**src/rtl/seven_segment_animator_if.sv**
```systemverilog
// Control and segment-data bundle between the IO top level and the animator.
interface seven_segment_animator_if #(
  parameter int DIGITS     = 4,
  parameter int STEP_WIDTH = 24
);
  logic                    run;
  logic                    blank;
  logic                    restart;
  logic [1:0]              mode;
  logic [STEP_WIDTH-1:0]   step_period;
  logic [7*DIGITS-1:0]     segments;
  logic                    step_pulse;
  logic                    cycle_done;

  modport master (
    output run, blank, restart, mode, step_period,
    input  segments, step_pulse, cycle_done
  );

  modport slave (
    input  run, blank, restart, mode, step_period,
    output segments, step_pulse, cycle_done
  );
endinterface

```
**src/rtl/seven_segment_animator.sv**
```systemverilog
// Self-timed seven-segment animation engine: a step timer advances a position
// register whose value is decoded into one of four animation patterns.
//
// Modes: 0 = figure-8 on every digit, 1 = figure-8 staggered by one frame per
// digit, 2 = single lit segment chasing the display perimeter, 3 = full blink.
module seven_segment_animator #(
  parameter int DIGITS     = 4,
  parameter int STEP_WIDTH = 24
) (
  input logic                    clk,
  input logic                    rst,
  seven_segment_animator_if.slave bus
);

  localparam int RING_LEN = 2 * DIGITS + 4;
  localparam int POS_W    = ($clog2(RING_LEN) > 3) ? $clog2(RING_LEN) : 3;

  logic [STEP_WIDTH-1:0] timer;
  logic [POS_W-1:0]      pos;
  logic [POS_W-1:0]      last_pos;
  logic [1:0]            mode_q;
  logic [7*DIGITS-1:0]   decode;
  logic [7*DIGITS-1:0]   segments_q;
  logic                  step_pulse_q;
  logic                  cycle_done_q;
  logic [6:0]            dig;
  int                    p;

  // Figure-8 frame k as {g,f,e,d,c,b,a}.
  function automatic logic [6:0] fig8(input logic [2:0] k);
    logic [6:0] f;
    case (k)
      3'd0:    f = 7'h60;
      3'd1:    f = 7'h44;
      3'd2:    f = 7'h0C;
      3'd3:    f = 7'h18;
      3'd4:    f = 7'h50;
      3'd5:    f = 7'h42;
      3'd6:    f = 7'h03;
      default: f = 7'h21;
    endcase
    return f;
  endfunction

  // Last valid position of the sequence for the active mode.
  always_comb begin
    last_pos = POS_W'(7);
    case (mode_q)
      2'd2:    last_pos = POS_W'(RING_LEN - 1);
      2'd3:    last_pos = POS_W'(1);
      default: last_pos = POS_W'(7);
    endcase
  end

  // Pattern decode of (mode_q, pos); unreachable positions decode to all-off.
  always_comb begin
    decode = '0;
    dig    = 7'h00;
    p      = int'(pos);
    for (int i = 0; i < DIGITS; i++) begin
      dig = 7'h00;
      case (mode_q)
        2'd0: if (p < 8) dig = fig8(pos[2:0]);
        2'd1: if (p < 8) dig = fig8(3'((p + i) % 8));
        2'd2: begin
          // Perimeter: top row left->right, right edge down, bottom row
          // right->left, left edge up.
          if (p < DIGITS) begin
            if (i == DIGITS - 1 - p) dig[0] = 1'b1;
          end else if (p == DIGITS) begin
            if (i == 0) dig[1] = 1'b1;
          end else if (p == DIGITS + 1) begin
            if (i == 0) dig[2] = 1'b1;
          end else if (p < 2 * DIGITS + 2) begin
            if (i == p - (DIGITS + 2)) dig[3] = 1'b1;
          end else if (p == 2 * DIGITS + 2) begin
            if (i == DIGITS - 1) dig[4] = 1'b1;
          end else if (p == 2 * DIGITS + 3) begin
            if (i == DIGITS - 1) dig[5] = 1'b1;
          end
        end
        default: if (p == 0) dig = 7'h7F;
      endcase
      decode[7*i +: 7] = dig;
    end
  end

  // Step timer, position sequencing, mode resync and registered outputs.
  always_ff @(posedge clk) begin
    if (rst) begin
      timer        <= '0;
      pos          <= '0;
      mode_q       <= 2'd0;
      segments_q   <= '0;
      step_pulse_q <= 1'b0;
      cycle_done_q <= 1'b0;
    end else begin
      step_pulse_q <= 1'b0;
      cycle_done_q <= 1'b0;
      segments_q   <= bus.blank ? '0 : decode;
      if (bus.restart || (bus.mode != mode_q)) begin
        mode_q <= bus.mode;
        pos    <= '0;
        timer  <= '0;
      end else if (bus.run) begin
        if (timer == bus.step_period) begin
          timer        <= '0;
          step_pulse_q <= 1'b1;
          if (pos == last_pos) begin
            pos          <= '0;
            cycle_done_q <= 1'b1;
          end else begin
            pos <= pos + POS_W'(1);
          end
        end else begin
          // A period lowered below the running count rolls over with no step.
          timer <= timer + STEP_WIDTH'(1);
        end
      end
    end
  end

  assign bus.segments   = segments_q;
  assign bus.step_pulse = step_pulse_q;
  assign bus.cycle_done = cycle_done_q;

endmodule

```
**src/flat_wrapper.sv**
```systemverilog
// flat-port wrapper written by rule: the top's interface ports become plain ports
module seven_segment_animator_flat 
#(
  parameter int DIGITS     = 4,
  parameter int STEP_WIDTH = 24
)
  (clk, rst, bus_run, bus_blank, bus_restart, bus_mode, bus_step_period, bus_segments, bus_step_pulse, bus_cycle_done);
  seven_segment_animator_if #(.DIGITS(DIGITS), .STEP_WIDTH(STEP_WIDTH)) bus_i ();
  input logic clk;
  input logic rst;
  input wire logic [$bits(bus_i.run)-1:0] bus_run;
  input wire logic [$bits(bus_i.blank)-1:0] bus_blank;
  input wire logic [$bits(bus_i.restart)-1:0] bus_restart;
  input wire logic [$bits(bus_i.mode)-1:0] bus_mode;
  input wire logic [$bits(bus_i.step_period)-1:0] bus_step_period;
  output wire logic [$bits(bus_i.segments)-1:0] bus_segments;
  output wire logic [$bits(bus_i.step_pulse)-1:0] bus_step_pulse;
  output wire logic [$bits(bus_i.cycle_done)-1:0] bus_cycle_done;
  assign bus_i.run = bus_run;
  assign bus_i.blank = bus_blank;
  assign bus_i.restart = bus_restart;
  assign bus_i.mode = bus_mode;
  assign bus_i.step_period = bus_step_period;
  assign bus_segments = bus_i.segments;
  assign bus_step_pulse = bus_i.step_pulse;
  assign bus_cycle_done = bus_i.cycle_done;
  seven_segment_animator #(.DIGITS(DIGITS), .STEP_WIDTH(STEP_WIDTH)) u_core (.clk(clk), .rst(rst), .bus(bus_i));
endmodule
```
**config.mk**
```make
export PLATFORM = ihp-sg13g2
export DESIGN_NAME = seven_segment_animator_flat
export DESIGN_NICKNAME = d
export VERILOG_FILES = /design/src/rtl/seven_segment_animator_if.sv /design/src/rtl/seven_segment_animator.sv /design/src/flat_wrapper.sv
export SDC_FILE = /design/constraint.sdc
export NUM_CORES = 1
export LEC_CHECK = 0
export BUFFER_PORTS_ARGS = -buffer_cell sg13g2_buf_2
export CAP_MARGIN = 20
export CELL_PAD_IN_SITES_DETAIL_PLACEMENT = 1
export CELL_PAD_IN_SITES_GLOBAL_PLACEMENT = 1
export CORE_MARGIN = 24
export CORE_UTILIZATION = 41
export DETAILED_ROUTE_END_ITERATION = 10
export PLACE_DENSITY_LB_ADDON = 0.1
export SETUP_SLACK_MARGIN = 0.4
export SYNTH_ARGS = -nofsm -noshare
export SYNTH_HDL_FRONTEND = slang
export SYNTH_SLANG_ARGS = --single-unit
```
**constraint.sdc**
```tcl
create_clock -name clk -period 1.2 [get_ports clk]
set_input_delay 0.06 -clock clk [delete_from_list [all_inputs] [get_ports clk]]
set_output_delay 0.06 -clock clk [all_outputs]
set_load 0.1 [all_outputs]
```
**ihp-sg13g2_excerpts/config.mk**
```make
# Some lines of ihp-sg13g2/config.mk
# The design's config.mk overrides what is set with ?=.
export DONT_USE_CELLS += \
sg13g2_lgcp_1 \
sg13g2_sighold \
sg13g2_slgcp_1 \
sg13g2_dfrbp_2
export CORE_MARGIN ?= 17.5
export PLACE_DENSITY ?= 0.65
export MIN_ROUTING_LAYER    ?= Metal2
export MAX_ROUTING_LAYER    ?= Metal5
```
**ihp-sg13g2_excerpts/tech.lef**
```lef
# Some lines of ihp-sg13g2/lef/sg13g2_tech.lef
LAYER Metal2
  TYPE ROUTING ;
  DIRECTION VERTICAL ;
  PITCH 0.48 ;
  WIDTH 0.20 ;
END Metal2
LAYER Metal3
  TYPE ROUTING ;
  DIRECTION HORIZONTAL ;
  PITCH 0.42 ;
  WIDTH 0.20 ;
END Metal3
LAYER Metal4
  TYPE ROUTING ;
  DIRECTION VERTICAL ;
  PITCH 0.48 ;
  WIDTH 0.20 ;
END Metal4
LAYER Metal5
  TYPE ROUTING ;
  DIRECTION HORIZONTAL ;
  PITCH 0.42 ;
  WIDTH 0.20 ;
END Metal5
# Some lines of ihp-sg13g2/lef/sg13g2_stdcell.lef
SITE CoreSite
  CLASS CORE ;
  SIZE 0.48 BY 3.78 ;
END CoreSite
```
**ihp-sg13g2_excerpts/setRC.tcl**
```tcl
# Some lines of ihp-sg13g2/setRC.tcl
# Resistance in kohm and capacitance in pF, per um of wire. Final timing uses extracted values instead.
set_layer_rc -layer Metal2 -resistance 2.53519E-03 -capacitance 1.69121E-04
set_layer_rc -layer Metal3 -resistance 1.54329E-03 -capacitance 1.82832E-04
set_layer_rc -layer Metal4 -resistance 6.31424E-04 -capacitance 1.66454E-04
set_layer_rc -layer Metal5 -resistance 6.84051E-04 -capacitance 8.57431E-05
set_wire_rc -signal -resistance 2.07259E-03 -capacitance 1.73072E-04
set_wire_rc -clock -resistance 2.48603E-03 -capacitance 1.44812E-04
```
**ihp-sg13g2_excerpts/cells.lib**
```liberty
/* Parts of the Liberty data used for synthesis and timing (excerpt, values as in the source).
   Cells: for some kinds of gate, the type with the most total area after synthesis. It also covers
   part of the worst setup path after layout. Delay tables are given for some arcs of that path, cut
   to the rows and columns near its slews and loads. Further tables are examples, with their first
   few index points only. Everything else is left out. */
/* ihp-sg13g2/lib/sg13g2_stdcell_typ_1p20V_25C.lib */
library (sg13g2_stdcell_typ_1p20V_25C) {
  delay_model : table_lookup;
  capacitive_load_unit (1,pf);
  leakage_power_unit : "1pW";
  time_unit : "1ns";
  voltage_unit : "1V";
  nom_temperature : 25;
  nom_voltage : 1.2;
  operating_conditions (sg13g2_stdcell_typ_1p20V_25C) {
    process : 1;
    temperature : 25;
    voltage : 1.2;
  }
  power_lut_template (POWER_7x7ds1) {
    variable_1 : input_transition_time;
    variable_2 : total_output_net_capacitance;
  }
  lu_table_template (TIMING_DELAY_7x7ds1) {
    variable_1 : input_net_transition;
    variable_2 : total_output_net_capacitance;
  }
  power_lut_template (passive_POWER_7x1ds1) {
    variable_1 : input_transition_time;
  }
  cell (sg13g2_and3_1) {
    area : 12.7008;
    pin (X) {
      direction : "output";
      function : "(A*B*C)";
      timing () {
        related_pin : "B";
        timing_sense : positive_unate;
        timing_type : combinational;
        cell_rise (TIMING_DELAY_7x7ds1) {
          index_1 ("0.0966, 0.174");
          index_2 ("0.001, 0.0234, 0.039");
          values ( \
            "0.129781, 0.205969, 0.250111", \
            "0.152556, 0.230409, 0.27465" \
          );
        }
      }
    }
    pin (A) {
      direction : "input";
      capacitance : 0.00253572;
      rise_capacitance : 0.0025286;
      fall_capacitance : 0.00254283;
    }
    pin (B) {
      direction : "input";
      capacitance : 0.00251441;
      rise_capacitance : 0.00255653;
      fall_capacitance : 0.00247229;
    }
    pin (C) {
      direction : "input";
      capacitance : 0.00252248;
      rise_capacitance : 0.00257661;
      fall_capacitance : 0.00246835;
    }
  }
  cell (sg13g2_buf_4) {
    area : 14.5152;
    pin (X) {
      direction : "output";
      function : "A";
      timing () {
        related_pin : "A";
        timing_sense : positive_unate;
        timing_type : combinational;
        cell_fall (TIMING_DELAY_7x7ds1) {
          index_1 ("0.0966, 0.174");
          index_2 ("0.001, 0.0936");
          values ( \
            "0.0998451, 0.165055", \
            "0.124525, 0.191821" \
          );
        }
      }
    }
    pin (A) {
      direction : "input";
      capacitance : 0.00370215;
      rise_capacitance : 0.0038592;
      fall_capacitance : 0.00354511;
    }
  }
  cell (sg13g2_dfrbpq_1) {
    area : 48.9888;
    cell_leakage_power : 510.516;
    pin (Q) {
      direction : "output";
      function : "IQ";
    }
    pin (CLK) {
      direction : "input";
      capacitance : 0.00276968;
      rise_capacitance : 0.00296935;
      fall_capacitance : 0.00253673;
      internal_power () {
        rise_power (passive_POWER_7x1ds1) {
          index_1 ("0.0186, 0.0966");
          values ( \
            "0.0110468, 0.0106605" \
          );
        }
      }
    }
    pin (D) {
      direction : "input";
      capacitance : 0.00141962;
      rise_capacitance : 0.00140953;
      fall_capacitance : 0.00142972;
    }
    pin (RESET_B) {
      direction : "input";
      capacitance : 0.00508666;
      rise_capacitance : 0.00509659;
      fall_capacitance : 0.00507838;
    }
    ff (IQ,IQN) {
      clear : "RESET_B'";
      clocked_on : "CLK";
      next_state : "D";
    }
  }
  cell (sg13g2_dfrbpq_2) {
    area : 50.8032;
    pin (Q) {
      direction : "output";
      function : "IQ";
      timing () {
        related_pin : "CLK";
        timing_sense : non_unate;
        timing_type : rising_edge;
        cell_rise (TIMING_DELAY_7x7ds1) {
          index_1 ("0.0186, 0.0966");
          index_2 ("0.001, 0.0468, 0.078");
          values ( \
            "0.167479, 0.239245, 0.282804", \
            "0.205028, 0.276785, 0.320311" \
          );
        }
      }
    }
    pin (CLK) {
      direction : "input";
      capacitance : 0.00277906;
      rise_capacitance : 0.00297907;
      fall_capacitance : 0.00254571;
    }
    pin (D) {
      direction : "input";
      capacitance : 0.00142328;
      rise_capacitance : 0.00141333;
      fall_capacitance : 0.00143324;
    }
    pin (RESET_B) {
      direction : "input";
      capacitance : 0.00513072;
      rise_capacitance : 0.00514108;
      fall_capacitance : 0.00512209;
    }
    ff (IQ,IQN) {
      clear : "RESET_B'";
      clocked_on : "CLK";
      next_state : "D";
    }
  }
  cell (sg13g2_nand2_1) {
    area : 7.2576;
    cell_leakage_power : 81.2456;
    pin (Y) {
      direction : "output";
      function : "!(A*B)";
    }
    pin (A) {
      direction : "input";
      capacitance : 0.00288593;
      rise_capacitance : 0.00292764;
      fall_capacitance : 0.00284422;
    }
    pin (B) {
      direction : "input";
      capacitance : 0.00297812;
      rise_capacitance : 0.00309603;
      fall_capacitance : 0.0028602;
    }
  }
  cell (sg13g2_nor2_1) {
    area : 7.2576;
    cell_leakage_power : 82.9235;
    pin (Y) {
      direction : "output";
      function : "!(A+B)";
      internal_power () {
        related_pin : "B";
        rise_power (POWER_7x7ds1) {
          index_1 ("0.0186, 0.0966");
          index_2 ("0.001, 0.0234");
          values ( \
            "0.00214703, 0.00254861", \
            "0.00206685, 0.00230515" \
          );
        }
      }
    }
    pin (A) {
      direction : "input";
      capacitance : 0.00304068;
      rise_capacitance : 0.00301218;
      fall_capacitance : 0.00306918;
    }
    pin (B) {
      direction : "input";
      capacitance : 0.00291906;
      rise_capacitance : 0.00299277;
      fall_capacitance : 0.00284534;
    }
  }
  cell (sg13g2_nor2_2) {
    area : 10.8864;
    pin (Y) {
      direction : "output";
      function : "!(A+B)";
      timing () {
        related_pin : "B";
        timing_sense : negative_unate;
        timing_type : combinational;
        cell_rise (TIMING_DELAY_7x7ds1) {
          index_1 ("0.0186, 0.0966, 0.174");
          index_2 ("0.001, 0.0234");
          values ( \
            "0.0310609, 0.0993172", \
            "0.0515849, 0.133242", \
            "0.062146, 0.161613" \
          );
        }
      }
    }
    pin (A) {
      direction : "input";
      capacitance : 0.00580332;
      rise_capacitance : 0.0057576;
      fall_capacitance : 0.00584904;
    }
    pin (B) {
      direction : "input";
      capacitance : 0.00560432;
      rise_capacitance : 0.00575112;
      fall_capacitance : 0.00545751;
    }
  }
  cell (sg13g2_o21ai_1) {
    area : 9.072;
    cell_leakage_power : 126.64;
    pin (Y) {
      direction : "output";
      function : "!((A1+A2)*B1)";
    }
    pin (A1) {
      direction : "input";
      capacitance : 0.00337155;
      rise_capacitance : 0.00346418;
      fall_capacitance : 0.00327892;
    }
    pin (A2) {
      direction : "input";
      capacitance : 0.0033406;
      rise_capacitance : 0.00352754;
      fall_capacitance : 0.00315366;
    }
    pin (B1) {
      direction : "input";
      capacitance : 0.00320963;
      rise_capacitance : 0.00329962;
      fall_capacitance : 0.00311964;
    }
  }
  cell (sg13g2_xnor2_1) {
    area : 14.5152;
    cell_leakage_power : 194.767;
    pin (Y) {
      direction : "output";
      function : "!(A^B)";
      timing () {
        related_pin : "B";
        timing_sense : non_unate;
        timing_type : combinational;
        cell_rise (TIMING_DELAY_7x7ds1) {
          index_1 ("0.0186, 0.0966");
          index_2 ("0.001, 0.0234");
          values ( \
            "0.04714, 0.18021", \
            "0.0754391, 0.216223" \
          );
        }
      }
    }
    pin (A) {
      direction : "input";
      capacitance : 0.00562179;
      rise_capacitance : 0.00565498;
      fall_capacitance : 0.0055886;
    }
    pin (B) {
      direction : "input";
      capacitance : 0.00508831;
      rise_capacitance : 0.00510961;
      fall_capacitance : 0.00506701;
    }
  }
}
```
* After elaboration in Yosys (flattened, before gate mapping)
Cells that the tools add are included.
Word-level totals: memories 0, latch bits 0, logic and storage cells 135, memory bits (read-only) 0, bits in registers 60, bits in writable memories 0, bits of input ports 31
Operators by class: reductions and logical operators 15, add/subtract/negate cells 7, div/mod/pow operators 0, equal/unequal tests 40, muxes and demuxes 62, multiply operators 0, magnitude comparators 3, shift-type cells 0, bitwise gates (word level) 2
Operators with widths (number):
- $pmux W7 S7 | 4
- $eq A3 B32 Y1 const A | 4
- $eq A2 B32 Y1 const A | 2
- $logic_not A32 Y1 | 2
- $eq A3 B3 Y1 const B | 12
- $mux W7 | 5
- $mux W1 | 30
- $pmux W3 S3 | 3
- $add A24 B1 Y24 const B | 1
- $eq A24 B24 Y1 | 1
- $eq A3 B2 Y1 const B | 8
- $mux W24 | 1
- $pmux W1 S3 | 6
- $pmux W2 S3 | 3
- $eq A4 B4 Y1 const B | 4
- $pmux W4 S2 | 2
- $eq A3 B1 Y1 const B | 4
- $logic_not A3 Y1 | 4
- $mux W3 | 4
- $lt A4 B4 Y1 const B | 2
- $add A3 B2 Y3 const B | 2
- $pmux W3 S2 | 1
- $reduce_or A2 Y1 | 3
- $sub A2 B4 Y5 const A | 1
- other kinds (17) | 20

* Logic depth before layout (Yosys ltp)
word-level depth 8, gate-level depth with buffers 8

* Worst setup path before layout
Ideal clock, no wire load.
path type reg2reg, start register u_core.timer[1], end register u_core.timer[23], buffers on the path 1, clock period less this slack 1.223 ns, setup time 0.123 ns, slack -0.023 ns, cell stages (with the launch flop) 8, arrival 1.100 ns, cell sequence dfrbpq_1 -> and4_1 -> buf_4 -> nand3_1 -> nor4_2 -> nand3_1 -> or2_1 -> a21oi_2
Between the ends: cells in the longest elaborated chain, start to end 2
RTL lines:
- from (decl) | line seven_segment_animator.sv:18 | logic [STEP_WIDTH-1:0] timer;
- from (signal assigned) | line seven_segment_animator.sv:117 | timer <= timer + STEP_WIDTH'(1);
- $add A24 B1 Y24 / $eq A24 B24 Y1 (equally long branches) | line seven_segment_animator.sv:117, seven_segment_animator.sv:106
- $mux W24 (*) | line seven_segment_animator.sv:106 | if (timer == bus.step_period) begin
Every way passes the cells marked *; elsewhere a longest branch is shown, timed or not. A chain may end at the register's enable or synchronous reset.

* Worst setup path in the final report
start register u_core.timer[13], end register u_core.cycle_done_q (netlist: u_core.bus.cycle_done)
Between the ends: cells in the longest elaborated chain, start to end 3
RTL lines:
- $eq A24 B24 Y1 | line seven_segment_animator.sv:106
- $not A1 Y1 (no source line)
- $reduce_or A4 Y1 (no source line)
- to (signal assigned) | line seven_segment_animator.sv:96 | cycle_done_q <= 1'b0;
- to (signal assigned) | line seven_segment_animator.sv:99 | cycle_done_q <= 1'b0;
- to (signal assigned) | line seven_segment_animator.sv:111 | cycle_done_q <= 1'b1;
- to (decl) | line seven_segment_animator.sv:25 | logic cycle_done_q;
Every way passes these cells.

* Cells and area after synthesis, for the excerpt's cell types
Cells by type:
- dfrbpq_1 | number 60, area 2939.3 sq um
- nor2_1 | number 59, area 428.2 sq um
- xnor2_1 | number 28, area 406.4 sq um
- o21ai_1 | number 33, area 299.4 sq um
- nand2_1 | number 36, area 261.3 sq um
- and3_1 | number 3, area 38.1 sq um
- buf_4 | number 1, area 14.5 sq um
- nor2_2 | number 1, area 10.9 sq um
- other types (26) | number 168, area 1717.9 sq um
- total | number 389, area 6116.0 sq um

* Cell delays on the worst setup path of the routed design
With extracted wires. A load is pins plus wire; the timer also models wire resistance, so a delay can differ from the table's value at that load.
Start of the path: path type reg2reg, launch clock arrival 0.3396 ns
Arcs:
- dfrbpq_2 | arc CLK->Q, transitions rise->rise, wire delay to the input 0.0000 ns, slew at the input 0.0329 ns, output load 0.0100 pF, arc delay 0.1884 ns
- xnor2_1 | arc B->Y, transitions rise->rise, wire delay to the input 0.0001 ns, slew at the input 0.0347 ns, output load 0.0169 pF, arc delay 0.1487 ns
- nand4_1 | arc A->Y, transitions rise->fall, wire delay to the input 0.0004 ns, slew at the input 0.1642 ns, output load 0.0127 pF, arc delay 0.2035 ns
- nor4_2 | arc D->Y, transitions fall->rise, wire delay to the input 0.0002 ns, slew at the input 0.1832 ns, output load 0.0097 pF, arc delay 0.1609 ns
- nand4_1 | arc A->Y, transitions rise->fall, wire delay to the input 0.0001 ns, slew at the input 0.1563 ns, output load 0.0086 pF, arc delay 0.1641 ns
- buf_4 | arc A->X, transitions fall->fall, wire delay to the input 0.0001 ns, slew at the input 0.1414 ns, output load 0.0402 pF, arc delay 0.1419 ns
- buf_2 | arc A->X, transitions fall->fall, wire delay to the input 0.0007 ns, slew at the input 0.0474 ns, output load 0.0148 pF, arc delay 0.0930 ns
- nor2_2 | arc B->Y, transitions fall->rise, wire delay to the input 0.0004 ns, slew at the input 0.0353 ns, output load 0.0186 pF, arc delay 0.0910 ns
- and3_1 | arc B->X, transitions rise->rise, wire delay to the input 0.0005 ns, slew at the input 0.0997 ns, output load 0.0138 pF, arc delay 0.1741 ns
At the end point: arrival 1.7081 ns, data required time 1.4088 ns, slack -0.2993 ns

==> summary.md <==
| Metric | Value |
|---|---|
| Status | `finished, violations left` |
| Failing checks | `max-fanout violations, negative setup slack` |
| Worst Path Required | `1410 ps` |
| Flop pwr share | `54.3%` |
| CP dominant cell by count | `nand4_1` |
| CTS clk-pin slew, worst paths | `30 ps` |
| Die ar. | `0.0289 mm^2` |
| Fmax | `667 MHz` |
| P_sw | `984 uW` |
| MaxCap Viol Count | `0` |
| Kind of critical path | `reg2reg` |
| DR iter-0 viols | `338` |
| Fin Clk Skew | `11.4 ps` |
| Diodes inserted | `0` |
| Register-to-Register Path Depth | `8` |
| DR vias | `4267` |
| Vias in the first global route | `3961` |
| Crit-path max cell delay | `200 ps` |
| Synth cell types | `34` |
| Most common cell in the synthesized netlist | `dfrbpq_1` |
| GRT overflow | `0` |
| Fin. max-slew vios | `0` |
| Skew-Pair Late Insertion Delay | `340 ps` |
| Routed WL per cell | `34.3 um` |
| Worst Hold Launch | `bus_run` |
| TritonCTS clock tree | `built` |
| Post-DP HPWL | `11600 um` |
| Hold depth | `4` |
| Area post-placement | `0.00764 mm^2` |
| Cts bufs inserted | `17` |
| PD cells | `500 mW/mm^2` |
| Share of cells above drive strength 1 | `36.7%` |
| Synth cell count leaders | `dfrbpq_1, nor2_1, nand2_1` |
| Leak | `265 nW` |
| Tmin final | `1500 ps` |
| Antenna violations before repair | `0` |
| Post-route cell area | `0.0101 mm^2` |
| # rows | `31` |
| Final Wtd Congestion | `0.516` |
| Routed Antenna Nets | `0` |
| Max-fanout violation count | `1` |
| CTS Buffer Depth | `2` |
| Total GRT Usage | `8.60%` |
| Nets | `710` |
| Combinational share of power | `10.2%` |
| Setup violators final | `34` |
| WL final | `23800 um` |
| Syn Area/Cell | `15.7 um^2` |
| Hold Vio Cnt, Final | `0` |
| Post-synthesis register bit count | `60` |
| CP startpoint kind | `flop` |
| Layout area overhead | `65.4%` |
| Starting Density | `42.8%` |
| Predominant post-synthesis flop cell | `dfrbpq_1` |
| H-tree depth | `4` |
| CP startpoint | `u_core.timer[13]$_SDFFE_PP0P_` |
| Vias per inst | `6.17` |
| Sw Share | `19.4%` |
| Post-route setup slack | `-299 ps` |
| Crit-path cells | `xnor2_1 -> nand4_1 -> nor4_2 -> nand4_1 -> buf_4 -> buf_2 -> nor2_2 -> and3_1` |
| Core area | `0.0143 mm^2` |
| Final Non-Filler Cells | `692` |
| Seq/Total Area, Yosys | `48.1%` |
| Count of input and output buffers | `60` |
| CP endpoint kind | `flop` |
| Max IR drop VDD | `7.07 mV` |
| Hold WC Path Type | `in2reg` |
| Clock Root Buffer | `buf_4` |
| CP Max Fanout | `8` |
| Least-Margin Pin Slew | `270 ps` |
| CP max-delay cell | `nand4_1` |
| Die Y | `170 um` |
| Final worst-path cycle share | `125%` |
| Cells after synthesis | `389` |
| RSZ-0062 raised after global routing | `yes` |
| Post-Syn Area | `0.00612 mm^2` |
| First-pass GRT wire length | `27800 um` |
| Largest net degree at the start of global routing | `17` |
| Dpl cells | `563` |
| Layout filler cell count | `912` |
| Tap cell count | `0` |
| Drt pass-1 iters | `4` |
| Slew HR | `89.2%` |
| Die Wd | `170 um` |
| Critical R2R Launch | `u_core.timer[13]$_SDFFE_PP0P_` |
| Synth top area share | `48.1%` |
| Dominant cells by area after synthesis | `dfrbpq_1, nor2_1, xnor2_1, xor2_1, o21ai_1` |
| # clock sinks | `60` |
| I/O pin cnt | `61` |
| Post-synth top area cell | `dfrbpq_1` |
| CP arrival | `1710 ps` |
| Clock network power share | `35.5%` |
| Syn. warnings | `1` |
| # DRC | `0` |
| Pint | `4.08 mW` |
-- final timing paths --
path | endpoint | slack [ps]
hold / removal | u_core.timer[1]$_SDFFE_PP0P_ | 80
setup / recovery | u_core.bus.cycle_done$_SDFF_PP0_ | -300
hold reg to reg | u_core.timer[23]$_SDFFE_PP0P_ | 340
setup reg to reg | u_core.bus.cycle_done$_SDFF_PP0_ | -300
-- cell usage in the layout, fill, tap and decap left out, types with 24 or more instances in the layout --
master / netlist / final
o21ai_1: 33 / 33
buf_1: 16 / 110
tiehi: 1 / 60
dfrbpq_1: 60 / 39
xor2_1: 24 / 24
xnor2_1: 28 / 28
buf_4: 1 / 37
buf_8: 0 / 44
nor2_2: 1 / 40
buf_2: 5 / 56
nand2_1: 36 / 26
-- power groups by stage --
stage | sequential, mW | clock, mW | combinational (mW)
4_1_cts | 2.75 | 1.79 | 0.408
3_3_place_gp | 2.77 | 0 | 0.314
6_report | 2.75 | 1.80 | 0.515
2_1_floorplan | 2.86 | 0 | 0.134
5_1_grt | 2.75 | 1.92 | 0.540
3_5_place_dp | 2.77 | 0 | 0.318
-- critical path: cells and delay by family, from the launching register on --
kind          cells  cell delay [ps]
simple gates      5              780
flops             1              190
buf+inv           2              230
xor+xnor          1              150
-- per-layer routing --
layer / up-vias / global-route usage (%) / wire (um)
Metal1: 1896 / - / -
Metal2: 2087 / 21.8 / 12300
Metal3: 278 / 13.2 / 9200
Metal4: 6 / 0.390 / 2190
Metal5: - / 0 / 66
-- state kept, by name (all words and copies together), names as in the netlist --
register,flops
u_core.bus.segments,28
u_core.timer,24
u_core.pos,4
u_core.mode_q,2
u_core.bus.cycle_done,1
u_core.bus.step_pulse,1
-- cells by family after synthesis --
group / Yosys count / share of synthesized area [%]
other: 1 / 0.119
AND/OR/NAND/NOR: 172 / 24.4
multiplexers: 1 / 0.297
XOR/XNOR: 52 / 12.3
AO/OA/AOI/OAI: 72 / 11.1
buffers and inverters: 31 / 3.68
flip-flops: 60 / 48.1
-- per-stage QoR --
| stage | worst slack [ps] | util, % | setup TNS [ps] | total power [mW] | hold WS [ps] |
|---|---|---|---|---|---|
| 6_report | -299 | 70.8 | -6030 | 5.06 | 80.6 |
| 5_1_grt | -424 | 70.8 | -9740 | 5.21 | 62.3 |
| 4_1_cts | -49.3 | 65.2 | -555 | 4.95 | 13.9 |
| 3_5_place_dp | -64.6 | 53.4 | -503 | 3.09 | 230 |
| 3_3_place_gp | -58.4 | 53.4 | -807 | 3.09 | 226 |
| 2_1_floorplan | -1.42 | - | -1.42 | 2.99 | 113 |
-- what timing repair did --
| item | 4_1_cts | 5_1_grt |
|---|---|---|
| gates resized for setup | 119 | 78 |
| setup buffers | 59 | 30 |
| hold endpoints to repair | 6 | 0 |
| endpoints found under the setup margin | 64 | 84 |
| hold buffers | 8 | 0 |
| pin swaps | 79 | 45 |
-- cell type report --
cell class	count	area, um^2	share of cell area (%)
multi-input combinational	297	3280	32.5
clock buffer	28	472	4.66
timing repair buffer	234	2860	28.2
inverter	9	70.8	0.699
tie	60	435	4.30
clock inverter	4	21.8	0.215
sequential	60	2980	29.4
(Power assumes the default switching activity.)
